===== src/rtl/lif_loader_pkg.sv =====
// lif_loader_pkg: shared definitions for the LIF neuron serial parameter loader.
//   - state_e      : loader FSM state encoding
//   - FLD_*        : field index of each parameter byte within a frame
//   - HDR_BITS / FIELD_BITS / NUM_FIELDS : frame geometry
//   - BCAST_BIT    : header bit selecting broadcast to every neuron
package lif_loader_pkg;

   typedef enum logic [1:0] {
      ST_IDLE         = 2'd0,
      ST_HEADER       = 2'd1,
      ST_FIELD        = 2'd2,
      ST_WAIT_RELEASE = 2'd3
   } state_e;

   localparam int HDR_BITS   = 8;
   localparam int FIELD_BITS = 8;
   localparam int NUM_FIELDS = 5;
   localparam int BCAST_BIT  = 7;

   localparam logic [2:0] FLD_WA     = 3'd0;
   localparam logic [2:0] FLD_WB     = 3'd1;
   localparam logic [2:0] FLD_LEAK   = 3'd2;
   localparam logic [2:0] FLD_THRESH = 3'd3;
   localparam logic [2:0] FLD_CYC    = 3'd4;

endpackage


===== src/rtl/lif_neuron_param_loader_multi_if.sv =====
// lif_neuron_param_loader_multi_if: serial load port and frame status.
//   serial_data_in : serial bit, MSB first
//   load_enable    : frame gate, high for the whole frame
//   params_ready   : no frame in progress
//   frame_done     : one-cycle pulse after a successful commit
//   frame_error    : one-cycle pulse on abort / bad address / parity fail
// master = serial source, slave = loader.
interface lif_neuron_param_loader_multi_if;
   logic serial_data_in;
   logic load_enable;
   logic params_ready;
   logic frame_done;
   logic frame_error;

   modport master (
      output serial_data_in, load_enable,
      input  params_ready, frame_done, frame_error
   );

   modport slave (
      input  serial_data_in, load_enable,
      output params_ready, frame_done, frame_error
   );
endinterface


===== src/rtl/lif_param_bank.sv =====
// lif_param_bank: one neuron's active parameter set.
//   clk, reset  : clock, async active-high reset (loads DEF_* values)
//   commit      : single-cycle strobe copying the sh_* inputs into the set
//   sh_*        : staged values to commit
//   wa..cyc     : active parameters
module lif_param_bank #(
   parameter int W_WEIGHT   = 3,
   parameter int W_LEAK     = 8,
   parameter int W_THRESH   = 8,
   parameter int W_CYC      = 4,
   parameter int DEF_WA     = 2,
   parameter int DEF_WB     = 2,
   parameter int DEF_LEAK   = 2,
   parameter int DEF_THRESH = 30,
   parameter int DEF_CYC    = 2
) (
   input  logic                clk,
   input  logic                reset,
   input  logic                commit,
   input  logic [W_WEIGHT-1:0] sh_wa,
   input  logic [W_WEIGHT-1:0] sh_wb,
   input  logic [W_LEAK-1:0]   sh_leak,
   input  logic [W_THRESH-1:0] sh_thresh,
   input  logic [W_CYC-1:0]    sh_cyc,
   output logic [W_WEIGHT-1:0] wa,
   output logic [W_WEIGHT-1:0] wb,
   output logic [W_LEAK-1:0]   leak,
   output logic [W_THRESH-1:0] thresh,
   output logic [W_CYC-1:0]    cyc
);

   localparam logic [W_WEIGHT-1:0] RST_WA     = W_WEIGHT'(DEF_WA);
   localparam logic [W_WEIGHT-1:0] RST_WB     = W_WEIGHT'(DEF_WB);
   localparam logic [W_LEAK-1:0]   RST_LEAK   = W_LEAK'(DEF_LEAK);
   localparam logic [W_THRESH-1:0] RST_THRESH = W_THRESH'(DEF_THRESH);
   localparam logic [W_CYC-1:0]    RST_CYC    = W_CYC'(DEF_CYC);

   logic [W_WEIGHT-1:0] wa_q, wa_d, wb_q, wb_d;
   logic [W_LEAK-1:0]   leak_q, leak_d;
   logic [W_THRESH-1:0] thresh_q, thresh_d;
   logic [W_CYC-1:0]    cyc_q, cyc_d;

   always_comb begin
      wa_d     = wa_q;
      wb_d     = wb_q;
      leak_d   = leak_q;
      thresh_d = thresh_q;
      cyc_d    = cyc_q;
      if (commit) begin
         wa_d     = sh_wa;
         wb_d     = sh_wb;
         leak_d   = sh_leak;
         thresh_d = sh_thresh;
         cyc_d    = sh_cyc;
      end
   end

   always_ff @(posedge clk or posedge reset) begin
      if (reset) begin
         wa_q     <= RST_WA;
         wb_q     <= RST_WB;
         leak_q   <= RST_LEAK;
         thresh_q <= RST_THRESH;
         cyc_q    <= RST_CYC;
      end else begin
         wa_q     <= wa_d;
         wb_q     <= wb_d;
         leak_q   <= leak_d;
         thresh_q <= thresh_d;
         cyc_q    <= cyc_d;
      end
   end

   assign wa     = wa_q;
   assign wb     = wb_q;
   assign leak   = leak_q;
   assign thresh = thresh_q;
   assign cyc    = cyc_q;

endmodule


===== src/rtl/lif_neuron_param_loader_multi.sv =====
// lif_neuron_param_loader_multi: serial, addressed parameter loader for an
// array of NUM_NEURONS LIF neurons.
//   clk, reset  : clock, async active-high reset (all neurons to DEF_*)
//   enable      : clock enable; low freezes all state and outputs
//   ser         : serial pins + status (slave modport)
//   *_flat      : per-neuron active parameters, neuron i at [i*W +: W]
// Frame: header byte (bit7 broadcast, bits[6:0] address) then WA, WB, LEAK,
// THRESH, CYC bytes, MSB first. Build option LIF_LOADER_PARITY_EN appends a
// 49th even-parity bit over the preceding 48 bits.
module lif_neuron_param_loader_multi
   import lif_loader_pkg::*;
#(
   parameter int NUM_NEURONS = 4,
   parameter int W_WEIGHT    = 3,
   parameter int W_LEAK      = 8,
   parameter int W_THRESH    = 8,
   parameter int W_CYC       = 4,
   parameter int DEF_WA      = 2,
   parameter int DEF_WB      = 2,
   parameter int DEF_LEAK    = 2,
   parameter int DEF_THRESH  = 30,
   parameter int DEF_CYC     = 2
) (
   input  logic                            clk,
   input  logic                            reset,
   input  logic                            enable,
   lif_neuron_param_loader_multi_if.slave  ser,
   output logic [NUM_NEURONS*W_WEIGHT-1:0] weight_a_flat,
   output logic [NUM_NEURONS*W_WEIGHT-1:0] weight_b_flat,
   output logic [NUM_NEURONS*W_LEAK-1:0]   leak_rate_flat,
   output logic [NUM_NEURONS*W_THRESH-1:0] threshold_flat,
   output logic [NUM_NEURONS*W_CYC-1:0]    leak_cycles_flat
);

   state_e              state_q, state_d;
   logic [6:0]          shift_q, shift_d;
   logic [2:0]          bit_cnt_q, bit_cnt_d;
   logic [2:0]          fld_q, fld_d;
   logic [7:0]          hdr_q, hdr_d;
   logic [W_WEIGHT-1:0] wa_sh_q, wa_sh_d, wb_sh_q, wb_sh_d;
   logic [W_LEAK-1:0]   leak_sh_q, leak_sh_d;
   logic [W_THRESH-1:0] thr_sh_q, thr_sh_d;
   logic                ready_q, ready_d;
   logic                done_q, done_d;
   logic                err_q, err_d;

   logic [7:0]          byte_d;
   logic                last_bit;
   logic                addr_ok;
   logic                frame_ok;
   logic                commit;
   logic [W_CYC-1:0]    cyc_commit;

   // Byte including the bit sampled this cycle.
   assign byte_d  = {shift_q, ser.serial_data_in};
   assign addr_ok = hdr_q[BCAST_BIT] | (32'(hdr_q[6:0]) < NUM_NEURONS);

`ifdef LIF_LOADER_PARITY_EN
   logic             par_q, par_d;
   logic [W_CYC-1:0] cyc_sh_q, cyc_sh_d;

   // Parity bit is the only bit of pseudo-field NUM_FIELDS.
   assign last_bit   = (fld_q == 3'(NUM_FIELDS));
   // Even parity: XOR of all 49 bits must be zero.
   assign frame_ok   = addr_ok & ~(par_q ^ ser.serial_data_in);
   assign cyc_commit = cyc_sh_q;
`else
   assign last_bit   = (fld_q == FLD_CYC) && (bit_cnt_q == 3'd7);
   assign frame_ok   = addr_ok;
   // CYC byte completes on the committing edge, so it bypasses the shadow.
   assign cyc_commit = byte_d[W_CYC-1:0];
`endif

   always_comb begin
      state_d   = state_q;
      shift_d   = shift_q;
      bit_cnt_d = bit_cnt_q;
      fld_d     = fld_q;
      hdr_d     = hdr_q;
      wa_sh_d   = wa_sh_q;
      wb_sh_d   = wb_sh_q;
      leak_sh_d = leak_sh_q;
      thr_sh_d  = thr_sh_q;
      ready_d   = ready_q;
      done_d    = done_q;
      err_d     = err_q;
      commit    = 1'b0;
`ifdef LIF_LOADER_PARITY_EN
      par_d     = par_q;
      cyc_sh_d  = cyc_sh_q;
`endif
      if (enable) begin
         done_d = 1'b0;
         err_d  = 1'b0;
         case (state_q)
            ST_IDLE: begin
               if (ser.load_enable) begin
                  state_d   = ST_HEADER;
                  ready_d   = 1'b0;
                  shift_d   = '0;
                  bit_cnt_d = '0;
                  fld_d     = '0;
`ifdef LIF_LOADER_PARITY_EN
                  par_d     = 1'b0;
`endif
               end
            end
            ST_HEADER, ST_FIELD: begin
               if (!ser.load_enable) begin
                  // Abort: shadow is simply abandoned.
                  state_d = ST_IDLE;
                  err_d   = 1'b1;
                  ready_d = 1'b1;
               end else begin
                  shift_d   = byte_d[6:0];
                  bit_cnt_d = bit_cnt_q + 3'd1;
`ifdef LIF_LOADER_PARITY_EN
                  par_d     = par_q ^ ser.serial_data_in;
`endif
                  if (state_q == ST_HEADER) begin
                     if (bit_cnt_q == 3'd7) begin
                        hdr_d   = byte_d;
                        state_d = ST_FIELD;
                        fld_d   = FLD_WA;
                     end
                  end else if (last_bit) begin
                     commit  = frame_ok;
                     done_d  = frame_ok;
                     err_d   = ~frame_ok;
                     ready_d = 1'b1;
                     state_d = ST_WAIT_RELEASE;
                  end else if (bit_cnt_q == 3'd7) begin
                     case (fld_q)
                        FLD_WA:     wa_sh_d   = byte_d[W_WEIGHT-1:0];
                        FLD_WB:     wb_sh_d   = byte_d[W_WEIGHT-1:0];
                        FLD_LEAK:   leak_sh_d = byte_d[W_LEAK-1:0];
                        FLD_THRESH: thr_sh_d  = byte_d[W_THRESH-1:0];
`ifdef LIF_LOADER_PARITY_EN
                        FLD_CYC:    cyc_sh_d  = byte_d[W_CYC-1:0];
`endif
                        default: ;
                     endcase
                     fld_d = fld_q + 3'd1;
                  end
               end
            end
            ST_WAIT_RELEASE: begin
               // Trailing bits are ignored until the gate drops.
               if (!ser.load_enable) state_d = ST_IDLE;
            end
            default: state_d = ST_IDLE;
         endcase
      end
   end

   always_ff @(posedge clk or posedge reset) begin
      if (reset) begin
         state_q   <= ST_IDLE;
         shift_q   <= '0;
         bit_cnt_q <= '0;
         fld_q     <= '0;
         hdr_q     <= '0;
         wa_sh_q   <= '0;
         wb_sh_q   <= '0;
         leak_sh_q <= '0;
         thr_sh_q  <= '0;
         ready_q   <= 1'b1;
         done_q    <= 1'b0;
         err_q     <= 1'b0;
      end else begin
         state_q   <= state_d;
         shift_q   <= shift_d;
         bit_cnt_q <= bit_cnt_d;
         fld_q     <= fld_d;
         hdr_q     <= hdr_d;
         wa_sh_q   <= wa_sh_d;
         wb_sh_q   <= wb_sh_d;
         leak_sh_q <= leak_sh_d;
         thr_sh_q  <= thr_sh_d;
         ready_q   <= ready_d;
         done_q    <= done_d;
         err_q     <= err_d;
      end
   end

`ifdef LIF_LOADER_PARITY_EN
   always_ff @(posedge clk or posedge reset) begin
      if (reset) begin
         par_q    <= 1'b0;
         cyc_sh_q <= '0;
      end else begin
         par_q    <= par_d;
         cyc_sh_q <= cyc_sh_d;
      end
   end
`endif

   assign ser.params_ready = ready_q;
   assign ser.frame_done   = done_q;
   assign ser.frame_error  = err_q;

   for (genvar i = 0; i < NUM_NEURONS; i++) begin : g_bank
      logic sel;
      assign sel = commit & (hdr_q[BCAST_BIT] | (hdr_q[6:0] == 7'(i)));

      lif_param_bank #(
         .W_WEIGHT   (W_WEIGHT),
         .W_LEAK     (W_LEAK),
         .W_THRESH   (W_THRESH),
         .W_CYC      (W_CYC),
         .DEF_WA     (DEF_WA),
         .DEF_WB     (DEF_WB),
         .DEF_LEAK   (DEF_LEAK),
         .DEF_THRESH (DEF_THRESH),
         .DEF_CYC    (DEF_CYC)
      ) u_bank (
         .clk       (clk),
         .reset     (reset),
         .commit    (sel),
         .sh_wa     (wa_sh_q),
         .sh_wb     (wb_sh_q),
         .sh_leak   (leak_sh_q),
         .sh_thresh (thr_sh_q),
         .sh_cyc    (cyc_commit),
         .wa        (weight_a_flat[i*W_WEIGHT +: W_WEIGHT]),
         .wb        (weight_b_flat[i*W_WEIGHT +: W_WEIGHT]),
         .leak      (leak_rate_flat[i*W_LEAK +: W_LEAK]),
         .thresh    (threshold_flat[i*W_THRESH +: W_THRESH]),
         .cyc       (leak_cycles_flat[i*W_CYC +: W_CYC])
      );
   end

endmodule

===== src/flat_wrapper.sv =====
// flat-port wrapper written by rule: the top's interface ports become plain ports
module lif_neuron_param_loader_multi_flat import lif_loader_pkg::*;
#(
   parameter int NUM_NEURONS = 4,
   parameter int W_WEIGHT    = 3,
   parameter int W_LEAK      = 8,
   parameter int W_THRESH    = 8,
   parameter int W_CYC       = 4,
   parameter int DEF_WA      = 2,
   parameter int DEF_WB      = 2,
   parameter int DEF_LEAK    = 2,
   parameter int DEF_THRESH  = 30,
   parameter int DEF_CYC     = 2
)
  (clk, reset, enable, weight_a_flat, weight_b_flat, leak_rate_flat, threshold_flat, leak_cycles_flat, ser_serial_data_in, ser_load_enable, ser_params_ready, ser_frame_done, ser_frame_error);
  lif_neuron_param_loader_multi_if ser_i ();
  input  logic clk;
  input  logic reset;
  input  logic enable;
  output logic [NUM_NEURONS*W_WEIGHT-1:0] weight_a_flat;
  output logic [NUM_NEURONS*W_WEIGHT-1:0] weight_b_flat;
  output logic [NUM_NEURONS*W_LEAK-1:0] leak_rate_flat;
  output logic [NUM_NEURONS*W_THRESH-1:0] threshold_flat;
  output logic [NUM_NEURONS*W_CYC-1:0] leak_cycles_flat;
  input wire logic [$bits(ser_i.serial_data_in)-1:0] ser_serial_data_in;
  input wire logic [$bits(ser_i.load_enable)-1:0] ser_load_enable;
  output wire logic [$bits(ser_i.params_ready)-1:0] ser_params_ready;
  output wire logic [$bits(ser_i.frame_done)-1:0] ser_frame_done;
  output wire logic [$bits(ser_i.frame_error)-1:0] ser_frame_error;
  assign ser_i.serial_data_in = ser_serial_data_in;
  assign ser_i.load_enable = ser_load_enable;
  assign ser_params_ready = ser_i.params_ready;
  assign ser_frame_done = ser_i.frame_done;
  assign ser_frame_error = ser_i.frame_error;
  lif_neuron_param_loader_multi #(.NUM_NEURONS(NUM_NEURONS), .W_WEIGHT(W_WEIGHT), .W_LEAK(W_LEAK), .W_THRESH(W_THRESH), .W_CYC(W_CYC), .DEF_WA(DEF_WA), .DEF_WB(DEF_WB), .DEF_LEAK(DEF_LEAK), .DEF_THRESH(DEF_THRESH), .DEF_CYC(DEF_CYC)) u_core (.clk(clk), .reset(reset), .enable(enable), .ser(ser_i), .weight_a_flat(weight_a_flat), .weight_b_flat(weight_b_flat), .leak_rate_flat(leak_rate_flat), .threshold_flat(threshold_flat), .leak_cycles_flat(leak_cycles_flat));
endmodule

===== config.mk =====
export PLATFORM = ihp-sg13g2
export DESIGN_NAME = lif_neuron_param_loader_multi_flat
export DESIGN_NICKNAME = d
export VERILOG_FILES = /design/src/rtl/lif_loader_pkg.sv /design/src/rtl/lif_neuron_param_loader_multi_if.sv /design/src/rtl/lif_param_bank.sv /design/src/rtl/lif_neuron_param_loader_multi.sv /design/src/flat_wrapper.sv
export SDC_FILE = /design/constraint.sdc
export NUM_CORES = 1
export LEC_CHECK = 0
export BUFFER_PORTS_ARGS = -buffer_cell sg13g2_buf_2
export CORE_UTILIZATION = 60
export DETAILED_ROUTE_END_ITERATION = 7
export GPL_ROUTABILITY_DRIVEN = 0
export PLACE_DENSITY_LB_ADDON = 0.15
export SYNTH_ARGS = -nofsm -noshare
export SYNTH_HDL_FRONTEND = slang
export SYNTH_SLANG_ARGS = --single-unit

===== constraint.sdc =====
create_clock -name clk -period 8.16 [get_ports clk]
set_clock_uncertainty 0.15 [all_clocks]
set_input_delay 0.816 -clock clk [delete_from_list [all_inputs] [get_ports clk]]
set_output_delay 0.816 -clock clk [all_outputs]
set_load 0.01 [all_outputs]

===== ihp-sg13g2_excerpts/config.mk =====
# From ihp-sg13g2/config.mk (excerpt)
# A value set with ?= is a default, which the design's own settings replace.
export DONT_USE_CELLS += \
sg13g2_lgcp_1 \
sg13g2_sighold \
sg13g2_slgcp_1 \
sg13g2_dfrbp_2
export IO_PLACER_V ?= Metal2
export IO_PLACER_H ?= Metal3
export MIN_ROUTING_LAYER    ?= Metal2
export MAX_ROUTING_LAYER    ?= Metal5

===== ihp-sg13g2_excerpts/tech.lef =====
# From ihp-sg13g2/lef/sg13g2_tech.lef (excerpt)
LAYER Metal1
  TYPE ROUTING ;
  DIRECTION HORIZONTAL ;
  PITCH 0.42 ;
  WIDTH 0.16 ;
END Metal1
LAYER Metal2
  TYPE ROUTING ;
  DIRECTION VERTICAL ;
  PITCH 0.48 ;
  WIDTH 0.20 ;
END Metal2
LAYER Metal3
  TYPE ROUTING ;
  DIRECTION HORIZONTAL ;
  PITCH 0.42 ;
  WIDTH 0.20 ;
END Metal3
LAYER Metal4
  TYPE ROUTING ;
  DIRECTION VERTICAL ;
  PITCH 0.48 ;
  WIDTH 0.20 ;
END Metal4
LAYER Metal5
  TYPE ROUTING ;
  DIRECTION HORIZONTAL ;
  PITCH 0.42 ;
  WIDTH 0.20 ;
END Metal5
# From ihp-sg13g2/lef/sg13g2_stdcell.lef (excerpt)
SITE CoreSite
  CLASS CORE ;
  SIZE 0.48 BY 3.78 ;
END CoreSite

===== ihp-sg13g2_excerpts/setRC.tcl =====
# From ihp-sg13g2/setRC.tcl (excerpt)
# Resistance in kohm and capacitance in pF, per um of wire. Final timing uses extracted values instead.
set_layer_rc -layer Metal2 -resistance 2.53519E-03 -capacitance 1.69121E-04
set_layer_rc -layer Metal3 -resistance 1.54329E-03 -capacitance 1.82832E-04
set_layer_rc -layer Metal4 -resistance 6.31424E-04 -capacitance 1.66454E-04
set_layer_rc -layer Metal5 -resistance 6.84051E-04 -capacitance 8.57431E-05
set_wire_rc -signal -resistance 2.07259E-03 -capacitance 1.73072E-04
set_wire_rc -clock -resistance 2.48603E-03 -capacitance 1.44812E-04

===== ihp-sg13g2_excerpts/cells.lib =====
/* An excerpt, not the whole library; the values are those that the flow read. It holds, for a
   selection of cell families, the type with the most total area after synthesis (run 1). Some cells
   of the worst setup path after synthesis (run 1) are included. Delay tables are given for some
   arcs of that path. Further tables are examples, with their first few index points only.
   Everything else is left out. */
/* ihp-sg13g2/lib/sg13g2_stdcell_typ_1p20V_25C.lib */
library (sg13g2_stdcell_typ_1p20V_25C) {
  delay_model : table_lookup;
  capacitive_load_unit (1,pf);
  leakage_power_unit : "1pW";
  time_unit : "1ns";
  voltage_unit : "1V";
  input_threshold_pct_fall : 50;
  input_threshold_pct_rise : 50;
  nom_temperature : 25;
  nom_voltage : 1.2;
  output_threshold_pct_fall : 50;
  output_threshold_pct_rise : 50;
  slew_lower_threshold_pct_fall : 20;
  slew_lower_threshold_pct_rise : 20;
  slew_upper_threshold_pct_fall : 80;
  slew_upper_threshold_pct_rise : 80;
  operating_conditions (sg13g2_stdcell_typ_1p20V_25C) {
    process : 1;
    temperature : 25;
    voltage : 1.2;
  }
  lu_table_template (TIMING_DELAY_7x7ds1) {
    variable_1 : input_net_transition;
    variable_2 : total_output_net_capacitance;
  }
  power_lut_template (passive_POWER_7x1ds1) {
    variable_1 : input_transition_time;
  }
  cell (sg13g2_and2_1) {
    area : 9.072;
    pin (X) {
      direction : "output";
      function : "(A*B)";
      max_capacitance : 0.3;
      timing () {
        related_pin : "B";
        timing_sense : positive_unate;
        timing_type : combinational;
        cell_rise (TIMING_DELAY_7x7ds1) {
          index_1 ("0.0186, 0.0966, 0.174, 0.3294, 0.6408, 1.263, 2.5074");
          index_2 ("0.001, 0.0234, 0.039, 0.0648, 0.108, 0.18, 0.3");
          values ( \
            "0.0708644, 0.139707, 0.183297, 0.254913, 0.374553, 0.573992, 0.906072", \
            "0.101782, 0.171414, 0.21506, 0.286705, 0.406499, 0.60576, 0.938076", \
            "0.12286, 0.19369, 0.237393, 0.309169, 0.428788, 0.628273, 0.960245", \
            "0.153264, 0.226618, 0.270243, 0.341977, 0.461873, 0.661303, 0.993491", \
            "0.194895, 0.275986, 0.319144, 0.390797, 0.510158, 0.709518, 1.04161", \
            "0.249501, 0.343695, 0.388548, 0.460117, 0.57928, 0.778562, 1.11102", \
            "0.321032, 0.436225, 0.485923, 0.559083, 0.679413, 0.879465, 1.2122" \
          );
        }
      }
    }
    pin (A) {
      direction : "input";
      capacitance : 0.00254256;
      rise_capacitance : 0.00254437;
      fall_capacitance : 0.00254074;
    }
    pin (B) {
      direction : "input";
      capacitance : 0.00253612;
      rise_capacitance : 0.0025895;
      fall_capacitance : 0.00248274;
    }
  }
  cell (sg13g2_buf_16) {
    area : 45.36;
    cell_leakage_power : 1385.39;
    pin (X) {
      direction : "output";
      function : "A";
      max_capacitance : 4.8;
      timing () {
        related_pin : "A";
        timing_sense : positive_unate;
        timing_type : combinational;
        cell_rise (TIMING_DELAY_7x7ds1) {
          index_1 ("0.0186, 0.0966, 0.174, 0.3294, 0.6408, 1.263, 2.5074");
          index_2 ("0.001, 0.3744, 0.624, 1.0368, 1.728, 2.88, 4.8");
          values ( \
            "0.0559696, 0.129942, 0.174003, 0.246122, 0.366899, 0.567565, 0.901839", \
            "0.09361, 0.168776, 0.212744, 0.284899, 0.405533, 0.606663, 0.940961", \
            "0.118026, 0.195208, 0.238981, 0.311206, 0.431669, 0.632459, 0.966917", \
            "0.153532, 0.234971, 0.278392, 0.350112, 0.470125, 0.670778, 1.00496", \
            "0.20233, 0.294003, 0.336776, 0.408536, 0.527923, 0.72739, 1.06152", \
            "0.267844, 0.375442, 0.419163, 0.490642, 0.60992, 0.808407, 1.14129", \
            "0.357741, 0.487835, 0.534002, 0.609052, 0.728364, 0.926306, 1.25873" \
          );
        }
      }
    }
    pin (A) {
      direction : "input";
      capacitance : 0.0170499;
      rise_capacitance : 0.0173358;
      fall_capacitance : 0.016764;
    }
  }
  cell (sg13g2_dfrbpq_1) {
    area : 48.9888;
    cell_leakage_power : 510.516;
    pin (Q) {
      direction : "output";
      function : "IQ";
      max_capacitance : 0.3;
    }
    pin (CLK) {
      direction : "input";
      capacitance : 0.00276968;
      rise_capacitance : 0.00296935;
      fall_capacitance : 0.00253673;
      internal_power () {
        rise_power (passive_POWER_7x1ds1) {
          index_1 ("0.0186, 0.0966, 0.174");
          values ( \
            "0.0110468, 0.0106605, 0.0106869" \
          );
        }
      }
    }
    pin (D) {
      direction : "input";
      capacitance : 0.00141962;
      rise_capacitance : 0.00140953;
      fall_capacitance : 0.00142972;
    }
    pin (RESET_B) {
      direction : "input";
      capacitance : 0.00508666;
      rise_capacitance : 0.00509659;
      fall_capacitance : 0.00507838;
    }
    ff (IQ,IQN) {
      clear : "RESET_B'";
      clocked_on : "CLK";
      next_state : "D";
    }
  }
  cell (sg13g2_inv_1) {
    area : 5.4432;
    cell_leakage_power : 63.0032;
    pin (Y) {
      direction : "output";
      function : "!(A)";
      max_capacitance : 0.3;
    }
    pin (A) {
      direction : "input";
      capacitance : 0.00286745;
      rise_capacitance : 0.0029192;
      fall_capacitance : 0.00281571;
    }
  }
  cell (sg13g2_mux2_1) {
    area : 18.144;
    cell_leakage_power : 246.339;
    pin (X) {
      direction : "output";
      function : "(!S*A0)+(S*A1)";
      max_capacitance : 0.3;
    }
    pin (A0) {
      direction : "input";
      capacitance : 0.00278055;
      rise_capacitance : 0.00282301;
      fall_capacitance : 0.00273808;
    }
    pin (A1) {
      direction : "input";
      capacitance : 0.00288461;
      rise_capacitance : 0.0029269;
      fall_capacitance : 0.00284232;
    }
    pin (S) {
      direction : "input";
      capacitance : 0.00505031;
      rise_capacitance : 0.00509659;
      fall_capacitance : 0.00500403;
    }
  }
  cell (sg13g2_nand3_1) {
    area : 9.072;
    pin (Y) {
      direction : "output";
      function : "!(A*B*C)";
      max_capacitance : 0.3;
      timing () {
        related_pin : "A";
        timing_sense : negative_unate;
        timing_type : combinational;
        cell_fall (TIMING_DELAY_7x7ds1) {
          index_1 ("0.0186, 0.0966, 0.174, 0.3294, 0.6408, 1.263, 2.5074");
          index_2 ("0.001, 0.0234, 0.039, 0.0648, 0.108, 0.18, 0.3");
          values ( \
            "0.0439296, 0.180243, 0.273306, 0.426913, 0.684112, 1.11264, 1.82685", \
            "0.0694206, 0.217081, 0.310674, 0.464647, 0.722055, 1.15111, 1.86538", \
            "0.0856332, 0.252329, 0.347774, 0.502035, 0.759518, 1.18809, 1.90242", \
            "0.108146, 0.311207, 0.416124, 0.575859, 0.834069, 1.2623, 1.97746", \
            "0.140848, 0.401689, 0.527262, 0.708536, 0.98259, 1.41476, 2.12781", \
            "0.187646, 0.531913, 0.692326, 0.915855, 1.23504, 1.70455, 2.43509", \
            "0.254861, 0.712685, 0.926169, 1.21319, 1.61689, 2.17871, 2.99382" \
          );
        }
      }
    }
    pin (A) {
      direction : "input";
      capacitance : 0.00287977;
      rise_capacitance : 0.00291574;
      fall_capacitance : 0.0028438;
    }
    pin (B) {
      direction : "input";
      capacitance : 0.00300949;
      rise_capacitance : 0.00311491;
      fall_capacitance : 0.00290407;
    }
    pin (C) {
      direction : "input";
      capacitance : 0.00297917;
      rise_capacitance : 0.00310025;
      fall_capacitance : 0.00285809;
    }
  }
  cell (sg13g2_o21ai_1) {
    area : 9.072;
    cell_leakage_power : 126.64;
    pin (Y) {
      direction : "output";
      function : "!((A1+A2)*B1)";
      max_capacitance : 0.3;
    }
    pin (A1) {
      direction : "input";
      capacitance : 0.00337155;
      rise_capacitance : 0.00346418;
      fall_capacitance : 0.00327892;
    }
    pin (A2) {
      direction : "input";
      capacitance : 0.0033406;
      rise_capacitance : 0.00352754;
      fall_capacitance : 0.00315366;
    }
    pin (B1) {
      direction : "input";
      capacitance : 0.00320963;
      rise_capacitance : 0.00329962;
      fall_capacitance : 0.00311964;
    }
  }
}

-- Cells and area after synthesis (run 1), for the excerpt's cell types
- cells by type (library cell ; number ; area of all instances (sq um)):
    dfrbpq_1 ; 152 ; 7446.3
    mux2_1 ; 106 ; 1923.3
    buf_16 ; 8 ; 362.9
    inv_1 ; 60 ; 326.6
    o21ai_1 ; 17 ; 154.2
    nand3_1 ; 5 ; 45.4
    and2_1 ; 3 ; 27.2
    other types (21) ; 112 ; 1463.8
    total ; 463 ; 11749.7

-- Cell delays on the worst setup path before layout (run 1)
No wires, ideal clock.
- kind: input -> register
- input arrival: 0.8160 ns
- arc by arc (library cell ; pins ; edges ; input transition (ns) ; output load (pF) ; cell delay (ns)):
    buf_8 ; A -> X ; rise -> rise ; 0.0000 ; 0.0213 ; 0.0548
    and2_1 ; B -> X ; rise -> rise ; 0.0233 ; 0.0039 ; 0.0815
    buf_4 ; A -> X ; rise -> rise ; 0.0299 ; 0.0244 ; 0.0960
    nand3_1 ; A -> Y ; rise -> fall ; 0.0417 ; 0.0116 ; 0.1177
    nor4_1 ; A -> Y ; fall -> rise ; 0.1204 ; 0.0087 ; 0.2387
    buf_8 ; A -> X ; rise -> rise ; 0.2098 ; 0.0652 ; 0.1530
    buf_16 ; A -> X ; rise -> rise ; 0.0526 ; 0.0509 ; 0.0823
    mux2_2 ; S -> X ; rise -> fall ; 0.0280 ; 0.0014 ; 0.1647
- arrival time: 1.8048 ns
- data required time: 7.8867 ns
- setup slack: 6.0819 ns

==> metrics.yaml, run 1 <==
sta:
  slew_viol_final: 0
  tns_ns: 0
  drv_fanout: 1
  clock.fmax_ghz: 0.347
  setup_viol: 0
  period_share_pct: 35.3
  rsz0062_at_grt: "false"
  hold_violations: 0
  slew_headroom_pct: 61.9
  fin_crit_ns: 2.88
  tightest_slew_ns: 0.955
finish:
  area_growth_pct: 18.8
  drive_above_1_share_pct: 29.7
  layout.nets: 643
  final_cells: 644
  n_antenna_cell: 0
  nFillCells: 756
clock_network:
  cts_resized: 0
  clock_sinks: 152
  cts_hold_buf: 0
  path_clk_slew_ns: 0.02
  clock_latency_ns: 0.36
  cts_buffer_depth: 3
  cts_tree: "built"
  cts_made_buffers: 49
  cts_root_buf: "buf_8"
  cts.htree.levels: 5
  cts_setup_buffers: 0
global_route:
  grt_pass1_vias: 4426
  grt-ovfl-total: 0
  antenna_found_initial: 0
  grt_pass1_wl_um: 31600
  grt_max_degree: 17
  grt_util_all_layers_pct: 9.02
detailed_routing:
  antenna_left: 0
  viasPerCell: 6.19
  route.metal3.wl_um: 9780
  drc: 0
  routed-wl-metal4_um: 312
  vias: 3987
  dr.pass1.iters: 4
  drt_iter0_drc: 127
  wl_metal2_um: 10000
  routed_wl_um: 20100
  wire_per_inst_um: 31.3
floorplan:
  coreArea_um2: 19000
  fp.dieArea_um2: 30600
  rows: 36
  io_pins: 112
  initial_core_util_pct: 61.8
  die_h_um: 175
  taps: 0
  die_x_um: 175
synthesis:
  yosys_most_used_dff: "dfrbpq_1"
  synth_most_common_cell: "dfrbpq_1"
  synth.distinct_cells: 28
  yosysTopAreaCell: "dfrbpq_1"
  synth_seq_cells: 152
  syn-num-nets: 468
  syn_area_per_cell_um2: 25.4
  ys_seq_area_share_pct: 63.4
  yosysTopAreaCellShare_pct: 63.4
  synthCells: 463
  netlist_area_um2: 11800
  yosys_warnings: 1
  yosys-top-cells-count: "152 x dfrbpq_1, 106 x mux2_1, 60 x inv_1, 26 x mux2_2, 17 x o21ai_1"
  ys_top_cells_by_area: "dfrbpq_1 63%, mux2_1 16%, mux2_2 4.4%, buf_16 3.1%, inv_1 2.8%"
critical_path:
  path_class: "in2reg"
  worst_ep_arrival_time_ns: 2.97
  required_ns: 8.25
  startpoint_type: "primary input"
  worstPathMaxFanout: 8
  end_kind: "flop"
power_and_ir_drop:
  ir_drop_uv: 1750
  leakagePower_nw: 430
  powerDensity_nw_per_um2: 140
hold_path:
  min_path_type: "reg2reg"
place:
  dp_hpwl_um: 14700
  placed_cells_incl_taps: 587
  io_buffers: 111
run_status:
  status: "finished with violations"
  violations: "max-fanout violations"
run:
  drv_cap: 0
## critical path: stages
cell and delay (ns):
buf_2 0.09, and2_1 0.21, nand3_1 0.20, nor4_1 0.81, buf_1 0.41, buf_1 0.22, mux2_2 0.21
## per-layer routing
metal	vias to the layer above	share of wire, %	track usage (%)
Metal5	-	0	0
Metal4	0	1.5	0
Metal3	58	49	15.4
Metal2	1872	50	21.2
Metal1	2057	-	-
## sequential cells by signal, summed over array words and instances, names as in the netlist
name / flops
u_core.bit_cnt_q: 3
u_core.fld_q: 3
u_core.g_bank.u_bank.cyc: 16
u_core.g_bank.u_bank.leak: 32
u_core.g_bank.u_bank.thresh: 32
u_core.g_bank.u_bank.wa: 12
u_core.g_bank.u_bank.wb: 12
u_core.hdr_q: 8
u_core.leak_sh_q: 8
u_core.ser.frame_done: 1
u_core.ser.frame_error: 1
u_core.ser.params_ready: 1
u_core.shift_q: 7
u_core.state_q: 2
u_core.thr_sh_q: 8
u_core.wa_sh_q: 3
u_core.wb_sh_q: 3
## power breakdown
group / switching (mW) / total (mW) / internal (mW)
Clock: 0.248 / 0.831 / 0.583
Combinational: 0.0416 / 0.0635 / 0.0218
Sequential: 0.0155 / 1.06 / 1.04
Total: 0.305 / 1.95 / 1.64
## per-stage QoR
| step | hold slack [ns] | worst slack [ns] | power (mW) | utilization (%) | area (µm²) |
|---|---|---|---|---|---|
| after CTS | 0.141 | 5.31 | 1.95 | 73.5 | 14000 |
| after global placement | 0.135 | 5.02 | 1.12 | 65.3 | 12400 |
| final | 0.134 | 5.28 | 1.95 | 73.5 | 14000 |
| after global routing | 0.156 | 5.10 | 2.00 | 73.5 | 14000 |
| after detailed placement | 0.133 | 4.93 | 1.13 | 65.3 | 12400 |
| after floorplan | 0.122 | 4.40 | 1.12 | - | 11800 |
## cell usage in the layout, fill, tap and decap left out, types with 4 or more instances in the layout
cell and count:
a21oi_1 13, buf_16 16, inv_1 68, nand3_1 5, o21ai_1 17, buf_1 44
nand2_1 11, buf_8 33, a21o_1 4, dfrbpq_1 152, mux2_1 106, nor4_1 5
a22oi_1 10, buf_2 111, mux2_2 26
## cell type report
class,instances,area [µm²],share of cell area [%]
Sequential cell,152,7450,53.3
Inverter,60,327,2.34
Clock buffer,49,1500,10.8
Clock inverter,8,43.5,0.312
Multi-Input combinational cell,220,3310,23.7
Timing Repair Buffer,155,1330,9.50
## cells by family (layout without fill, tap and decap cells)
family                 Yosys count  in the layout  share of synthesized area [%]
AO/OA/AOI/OAI                   48             48                           4.17
buffers and inverters           91            272                           8.42
flip-flops                     152            152                           63.4
multiplexers                   132            132                           20.8
AND/OR/NAND/NOR                 40             40                           3.26
## path summary, 6_finish.rpt
check                                                   from  depth (start not counted)                                            end  slack, ns
max in group asynchronous                              reset                          7    u_core.g_bank[0].u_bank.leak[7]$_DFFE_PP0P_       6.14
min reg2reg                u_core.ser.frame_done$_DFFE_PP0P_                          2              u_core.ser.frame_done$_DFFE_PP0P_       0.13
min in group asynchronous                              reset                          3  u_core.g_bank[2].u_bank.thresh[3]$_DFFE_PP1P_       0.70
max reg2reg                  u_core.bit_cnt_q[0]$_DFFE_PP0P_                          6  u_core.g_bank[3].u_bank.thresh[1]$_DFFE_PP1P_       5.53
max                                          ser_load_enable                          7  u_core.g_bank[3].u_bank.thresh[1]$_DFFE_PP1P_       5.28
min                        u_core.ser.frame_done$_DFFE_PP0P_                          2              u_core.ser.frame_done$_DFFE_PP0P_       0.13
No activity file was read; power rests on OpenSTA's default activity.
==> run 2: changes to the inputs <==
Settings changed: CORE_UTILIZATION 60 to 56.
Clock period 8.16 ns to 3 ns, I/O delays scaled along.
==> metrics.yaml, run 2 (synthesis results as in run 1) <==
sta:
  clock.fmax_ghz: 0.465
  fin_crit_ns: 2.15
  tns_ns: 0  # unchanged
  rsz0062_at_grt: "false"  # unchanged
  slew_headroom_pct: 82.4  # was 61.9%
  period_share_pct: 71.7
  hold_violations: 0  # unchanged
  setup_viol: 0  # unchanged
  slew_viol_final: 0  # unchanged
  drv_fanout: 1  # unchanged
  tightest_slew_ns: 0.441  # was 0.955 ns
finish:
  area_growth_pct: 19.3  # was 18.8%
  layout_common_cells: "152 x dfrbpq_1, 113 x buf_2, 106 x mux2_1"  # was 152 x dfrbpq_1, 111 x buf_2, 106 x mux2_1
  drive_above_1_share_pct: 29.9  # was 29.7%
  nFillCells: 849  # was 756
  n_antenna_cell: 0  # unchanged
  layout.nets: 647  # was 643
  mostFrequentLayoutCell: "dfrbpq_1"  # unchanged
  fin_util_pct: 69.4  # was 73.5%
clock_network:
  cts.htree.levels: 5  # unchanged
  cts_buffer_depth: 3  # unchanged
  cts_made_buffers: 49  # unchanged
  clock_latency_ns: 0.37  # was 0.36 ns
  clock_sinks: 152  # unchanged
  cts_setup_buffers: 0  # unchanged
  cts_tree: "built"  # unchanged
  cts_root_buf: "buf_8"  # unchanged
  path_clk_slew_ns: 0.03  # was 0.02 ns
floorplan:
  die_h_um: 180  # was 175 µm
  initial_core_util_pct: 58.1  # was 61.8%
  die_x_um: 180  # was 175 µm
  io_pins: 112  # unchanged
  rows: 37  # was 36
  taps: 0  # unchanged
  coreArea_um2: 20200  # was 19000 µm²
  fp.dieArea_um2: 32300  # was 30600 µm²
critical_path:
  critPathMaxStageDelay_ns: 0.34  # was 0.81 ns
  required_ns: 3.10  # was 8.25 ns
  startpoint_type: "primary input"  # unchanged
  r2r-end: "u_core.g_bank[3].u_bank.leak[2]$_DFFE_PP0P_"  # was u_core.g_bank[3].u_bank.thresh[1]$_DFFE_PP1P_
  worstPathMaxFanout: 8  # unchanged
  r2r_start: "u_core.bit_cnt_q[0]$_DFFE_PP0P_"  # unchanged
  critical_path_buf_inv_count: 5  # was 3
  worst_ep_arrival_time_ns: 2.25  # was 2.97 ns
  ff2ff_setup_slack_ns: 0.95  # was 5.53 ns
  path_delay_family: "buffers and inverters"  # was simple AND/OR/NAND/NOR gates
  rr_worst_depth: 7  # was 6
  crit_slowest_cell: "dlygate4sd3_1"  # was nor4_1
  path_class: "in2reg"  # unchanged
  worstPathCellList: "dlygate4sd3_1, buf_2, and2_1, nand3_1, nor4_1, buf_1, buf_2, buf_1, mux2_2"  # was buf_2, and2_1, nand3_1, nor4_1, buf_1, buf_1, mux2_2
  end_kind: "flop"  # unchanged
global_route:
  grt_max_degree: 17  # unchanged
  grt_util_all_layers_pct: 8.81  # was 9.02%
  grt_pass1_wl_um: 31900  # was 31600 µm
  grt_pass1_vias: 4409  # was 4426
  antenna_found_initial: 0  # unchanged
  grt-ovfl-total: 0  # unchanged
detailed_routing:
  drc: 0  # unchanged
  antenna_left: 0  # unchanged
  wire_per_inst_um: 31.7  # was 31.3 µm
  dr.pass1.iters: 4  # unchanged
  vias: 3989  # was 3987
  viasPerCell: 6.16  # was 6.19
  routed_wl_um: 20600  # was 20100 µm
  drt_iter0_drc: 122  # was 127
run_status:
  status: "finished with violations"  # unchanged
  violations: "max-fanout violations"  # unchanged
place:
  dp_hpwl_um: 15100  # was 14700 µm
  io_buffers: 111  # unchanged
hold_path:
  hold_path_depth: 2  # unchanged
  hold_end: "u_core.g_bank[1].u_bank.cyc[0]$_DFFE_PP0P_"  # was u_core.ser.frame_done$_DFFE_PP0P_
  min_from: "ser_serial_data_in"  # was u_core.ser.frame_done$_DFFE_PP0P_
  min_path_type: "in2reg"  # was reg2reg
power_and_ir_drop:
  ir_drop_uv: 5590  # was 1750 µV
  powerDensity_nw_per_um2: 380  # was 140 nW/µm²
  leakagePower_nw: 504  # was 430 nW
run:
  drv_cap: 0  # unchanged
run 2: timing repair:
item / CTS / global route
endpoints found under the hold margin: 2 / 0
hold buffers: 2 / 0
gates resized for setup: 0 / 0
run 2: per-stage QoR:
step	hold slack, ns	instance area, µm²	std cells	setup WS [ns]	total power, mW
global route	0.0119	14000	648	0.683	5.46
global placement	0.132	12400	589	0.872	3.05
CTS	0.00438	14000	648	0.867	5.33
floorplan	0.122	11800	463	1.02	3.03
finish	0.0247	14000	648	0.848	5.32
detailed placement	0.139	12400	589	0.842	3.06
run 2: layout make-up:
| class | instances | area (µm²) | area share [%] |
|---|---|---|---|
| Clock buffer | 49 | 1500 | 10.7 |
| Clock inverter | 8 | 43.5 | 0.311 |
| Inverter | 60 | 328 | 2.34 |
| Multi-Input combinational cell | 220 | 3310 | 23.7 |
| Sequential cell | 152 | 7450 | 53.1 |
| Timing Repair Buffer | 159 | 1380 | 9.83 |
run 2: worst max path at each step:
stage               startpoint  depth (start not counted)  slack, ns                                            end
2_1_floorplan            reset                          1       1.02                u_core.bit_cnt_q[0]$_DFFE_PP0P_
3_3_place_gp   ser_load_enable                          7       0.87  u_core.g_bank[2].u_bank.thresh[2]$_DFFE_PP1P_
3_5_place_dp   ser_load_enable                          8       0.84    u_core.g_bank[3].u_bank.leak[2]$_DFFE_PP0P_
4_1_cts                 enable                          8       0.87  u_core.g_bank[2].u_bank.thresh[2]$_DFFE_PP1P_
5_1_grt                 enable                          8       0.68  u_core.g_bank[2].u_bank.thresh[2]$_DFFE_PP1P_
6_report                enable                          9       0.85    u_core.g_bank[3].u_bank.leak[2]$_DFFE_PP0P_
run 2: where the power goes:
group | internal [mW] | switching [mW] | total, mW
clock | 1.59 | 0.686 | 2.27
sequential | 2.83 | 0.0412 | 2.87
combinational | 0.0613 | 0.117 | 0.178
total | 4.48 | 0.844 | 5.32
run 2: routing by layer:
metal   GRT usage, %  share of wire (%)  wire, µm  up-vias
Metal5             0                  0         0        -
Metal1             -                  -         -     2067
Metal3          14.4                 46      9490       41
Metal2          21.5                 53     10900     1881
Metal4             0               0.81       166        0
==> run 3: changes to the inputs <==
Settings changed: CORE_UTILIZATION 56 to 50.
Clock period 3 ns to 1.8 ns, I/O delays scaled along.
==> metrics.yaml, run 3 (synthesis results as in run 1) <==
place:
  dp_hpwl_um: 15300  # was 15100 µm
  io_buffers: 111  # unchanged
  placed_cells_incl_taps: 604  # was 589
finish:
  mostFrequentLayoutCell: "dfrbpq_1"  # unchanged
  layout_common_cells: "152 x dfrbpq_1, 117 x buf_2, 106 x mux2_1"  # was 152 x dfrbpq_1, 113 x buf_2, 106 x mux2_1
  n_antenna_cell: 0  # unchanged
  drive_above_1_share_pct: 31.1  # was 29.9%
  area_growth_pct: 21.4  # was 19.3%
  layout.nets: 665  # was 647
  final_cells: 666  # was 648
  fin_util_pct: 61.8  # was 69.4%
clock_network:
  cts_root_buf: "buf_8"  # unchanged
  cts_made_buffers: 49  # unchanged
  cts_buffer_depth: 3  # unchanged
  cts_setup_buffers: 0  # unchanged
  clock_sinks: 152  # unchanged
  cts.htree.levels: 5  # unchanged
  cts_tree: "built"  # unchanged
  path_clk_slew_ns: 0.03  # about the same
  clock_latency_ns: 0.37  # about the same
critical_path:
  path_class: "reg2reg"  # was in2reg
  worst_ep_arrival_time_ns: 1.78  # was 2.25 ns
  startpoint_type: "flop"  # was primary input
  worstPathMaxFanout: 8  # unchanged
  required_ns: 1.90  # was 3.10 ns
  end_kind: "flop"  # unchanged
floorplan:
  io_pins: 112  # unchanged
  fp.dieArea_um2: 35500  # was 32300 µm²
  die_h_um: 188  # was 180 µm
  rows: 40  # was 37
  initial_core_util_pct: 50.9  # was 58.1%
  die_x_um: 188  # was 180 µm
  coreArea_um2: 23100  # was 20200 µm²
  taps: 0  # unchanged
sta:
  clock.fmax_ghz: 0.593
  slew_headroom_pct: 83.3  # was 82.4%
  hold_violations: 0  # unchanged
  rsz0062_at_grt: "false"  # unchanged
  tns_ns: 0  # unchanged
  setup_viol: 0  # unchanged
  period_share_pct: 93.8
  drv_fanout: 1  # unchanged
  slew_viol_final: 0  # unchanged
  tightest_slew_ns: 0.418  # was 0.441 ns
  fin_crit_ns: 1.69
detailed_routing:
  wl_metal2_um: 11000  # was 10900 µm
  drc: 0  # unchanged
  routed_wl_um: 20700  # was 20600 µm
  routed-wl-metal4_um: 166  # unchanged
  route.metal3.wl_um: 9550  # was 9490 µm
  antenna_left: 0  # unchanged
  drt_iter0_drc: 261  # was 122
  vias: 4012  # was 3989
  wire_per_inst_um: 31.1  # was 31.7 µm
  viasPerCell: 6.02  # was 6.16
  dr.pass1.iters: 4  # unchanged
global_route:
  grt_pass1_vias: 4445  # was 4409
  grt_max_degree: 17  # unchanged
  grt_util_all_layers_pct: 8.07  # was 8.81%
  grt_pass1_wl_um: 32800  # was 31900 µm
  antenna_found_initial: 0  # unchanged
  grt-ovfl-total: 0  # unchanged
hold_path:
  min_path_type: "reg2reg"  # was in2reg
power_and_ir_drop:
  powerDensity_nw_per_um2: 622  # was 380 nW/µm²
  ir_drop_uv: 6150  # was 5590 µV
  leakagePower_nw: 667  # was 504 nW
run:
  drv_cap: 0  # unchanged
run_status:
  violations: "max-fanout violations"  # unchanged
  status: "finished with violations"  # unchanged
-- run 3: cell types whose count changed in the layout (fill, tap and decap cells not counted) --
cell,change
buf_4,+6
buf_1,+3
dlygate4sd3_1,+3
buf_2,+4
inv_4,+1
nor4_2,+1
inv_2,-1
nor4_1,-1
buf_8,+2
-- run 3: per-stage QoR --
step | area (µm²) | setup WS, ns | hold slack, ns | power [mW]
final | 14300 | 0.112 | 0.151 | 8.88
after global routing | 14300 | 0.00768 | 0.170 | 9.13
after CTS | 14300 | 0.103 | 0.148 | 8.91
after detailed placement | 12600 | 0.114 | 0.140 | 5.11
after global placement | 12600 | 0.172 | 0.143 | 5.10
after floorplan | 11800 | 0.307 | 0.122 | 5.04
-- run 3: layout make-up --
class	count	area [µm²]
Clock buffer	49	1500
Clock inverter	8	43.5
Fill cell	1081	8810
Inverter	60	332
Multi-Input combinational cell	220	3330
Sequential cell	152	7450
Timing Repair Buffer	177	1620
-- run 3: worst paths after layout --
kind	end	startpoint	slack, ns	depth (start not counted)
worst max-delay path	u_core.g_bank[3].u_bank.cyc[1]$_DFFE_PP1P_	u_core.bit_cnt_q[0]$_DFFE_PP0P_	0.11	6
worst min-delay path	u_core.bit_cnt_q[2]$_DFFE_PP0P_	u_core.bit_cnt_q[2]$_DFFE_PP0P_	0.15	2
worst max register to register	u_core.g_bank[3].u_bank.cyc[1]$_DFFE_PP1P_	u_core.bit_cnt_q[0]$_DFFE_PP0P_	0.11	6
worst min register to register	u_core.bit_cnt_q[2]$_DFFE_PP0P_	u_core.bit_cnt_q[2]$_DFFE_PP0P_	0.15	2
max in group asynchronous	u_core.g_bank[0].u_bank.leak[2]$_DFFE_PP0P_	reset	0.69	5
min in group asynchronous	u_core.shift_q[5]$_DFFE_PP0P_	reset	0.28	3
-- run 3: layer usage --
layer   part of all wire, %  up-vias  GRT usage (%)
Metal5                    0        -              0
Metal4                 0.80        0              0
Metal2                   53     1875           19.9
Metal1                    -     2109              -
Metal3                   46       28           13.1
-- run 3: report_power, final --
part	internal [mW]	total (mW)	switching (mW)
Sequential	4.71	4.78	0.0692
Combinational	0.110	0.303	0.193
Clock	2.65	3.79	1.15
Total	7.47	8.88	1.41
-- run 3: critical path: stages, from the launching register on --
cell and delay, ns:
dfrbpq_1 0.24, and3_1 0.16, nand3_1 0.22, nor4_1 0.31
buf_8 0.16, buf_4 0.13, mux2_2 0.19
-- run 3: repair_timing --
action	CTS	global route
resized for setup	0	1
endpoints found under the hold margin	9	0
endpoints found under the setup margin	0	5
hold buffers	5	0
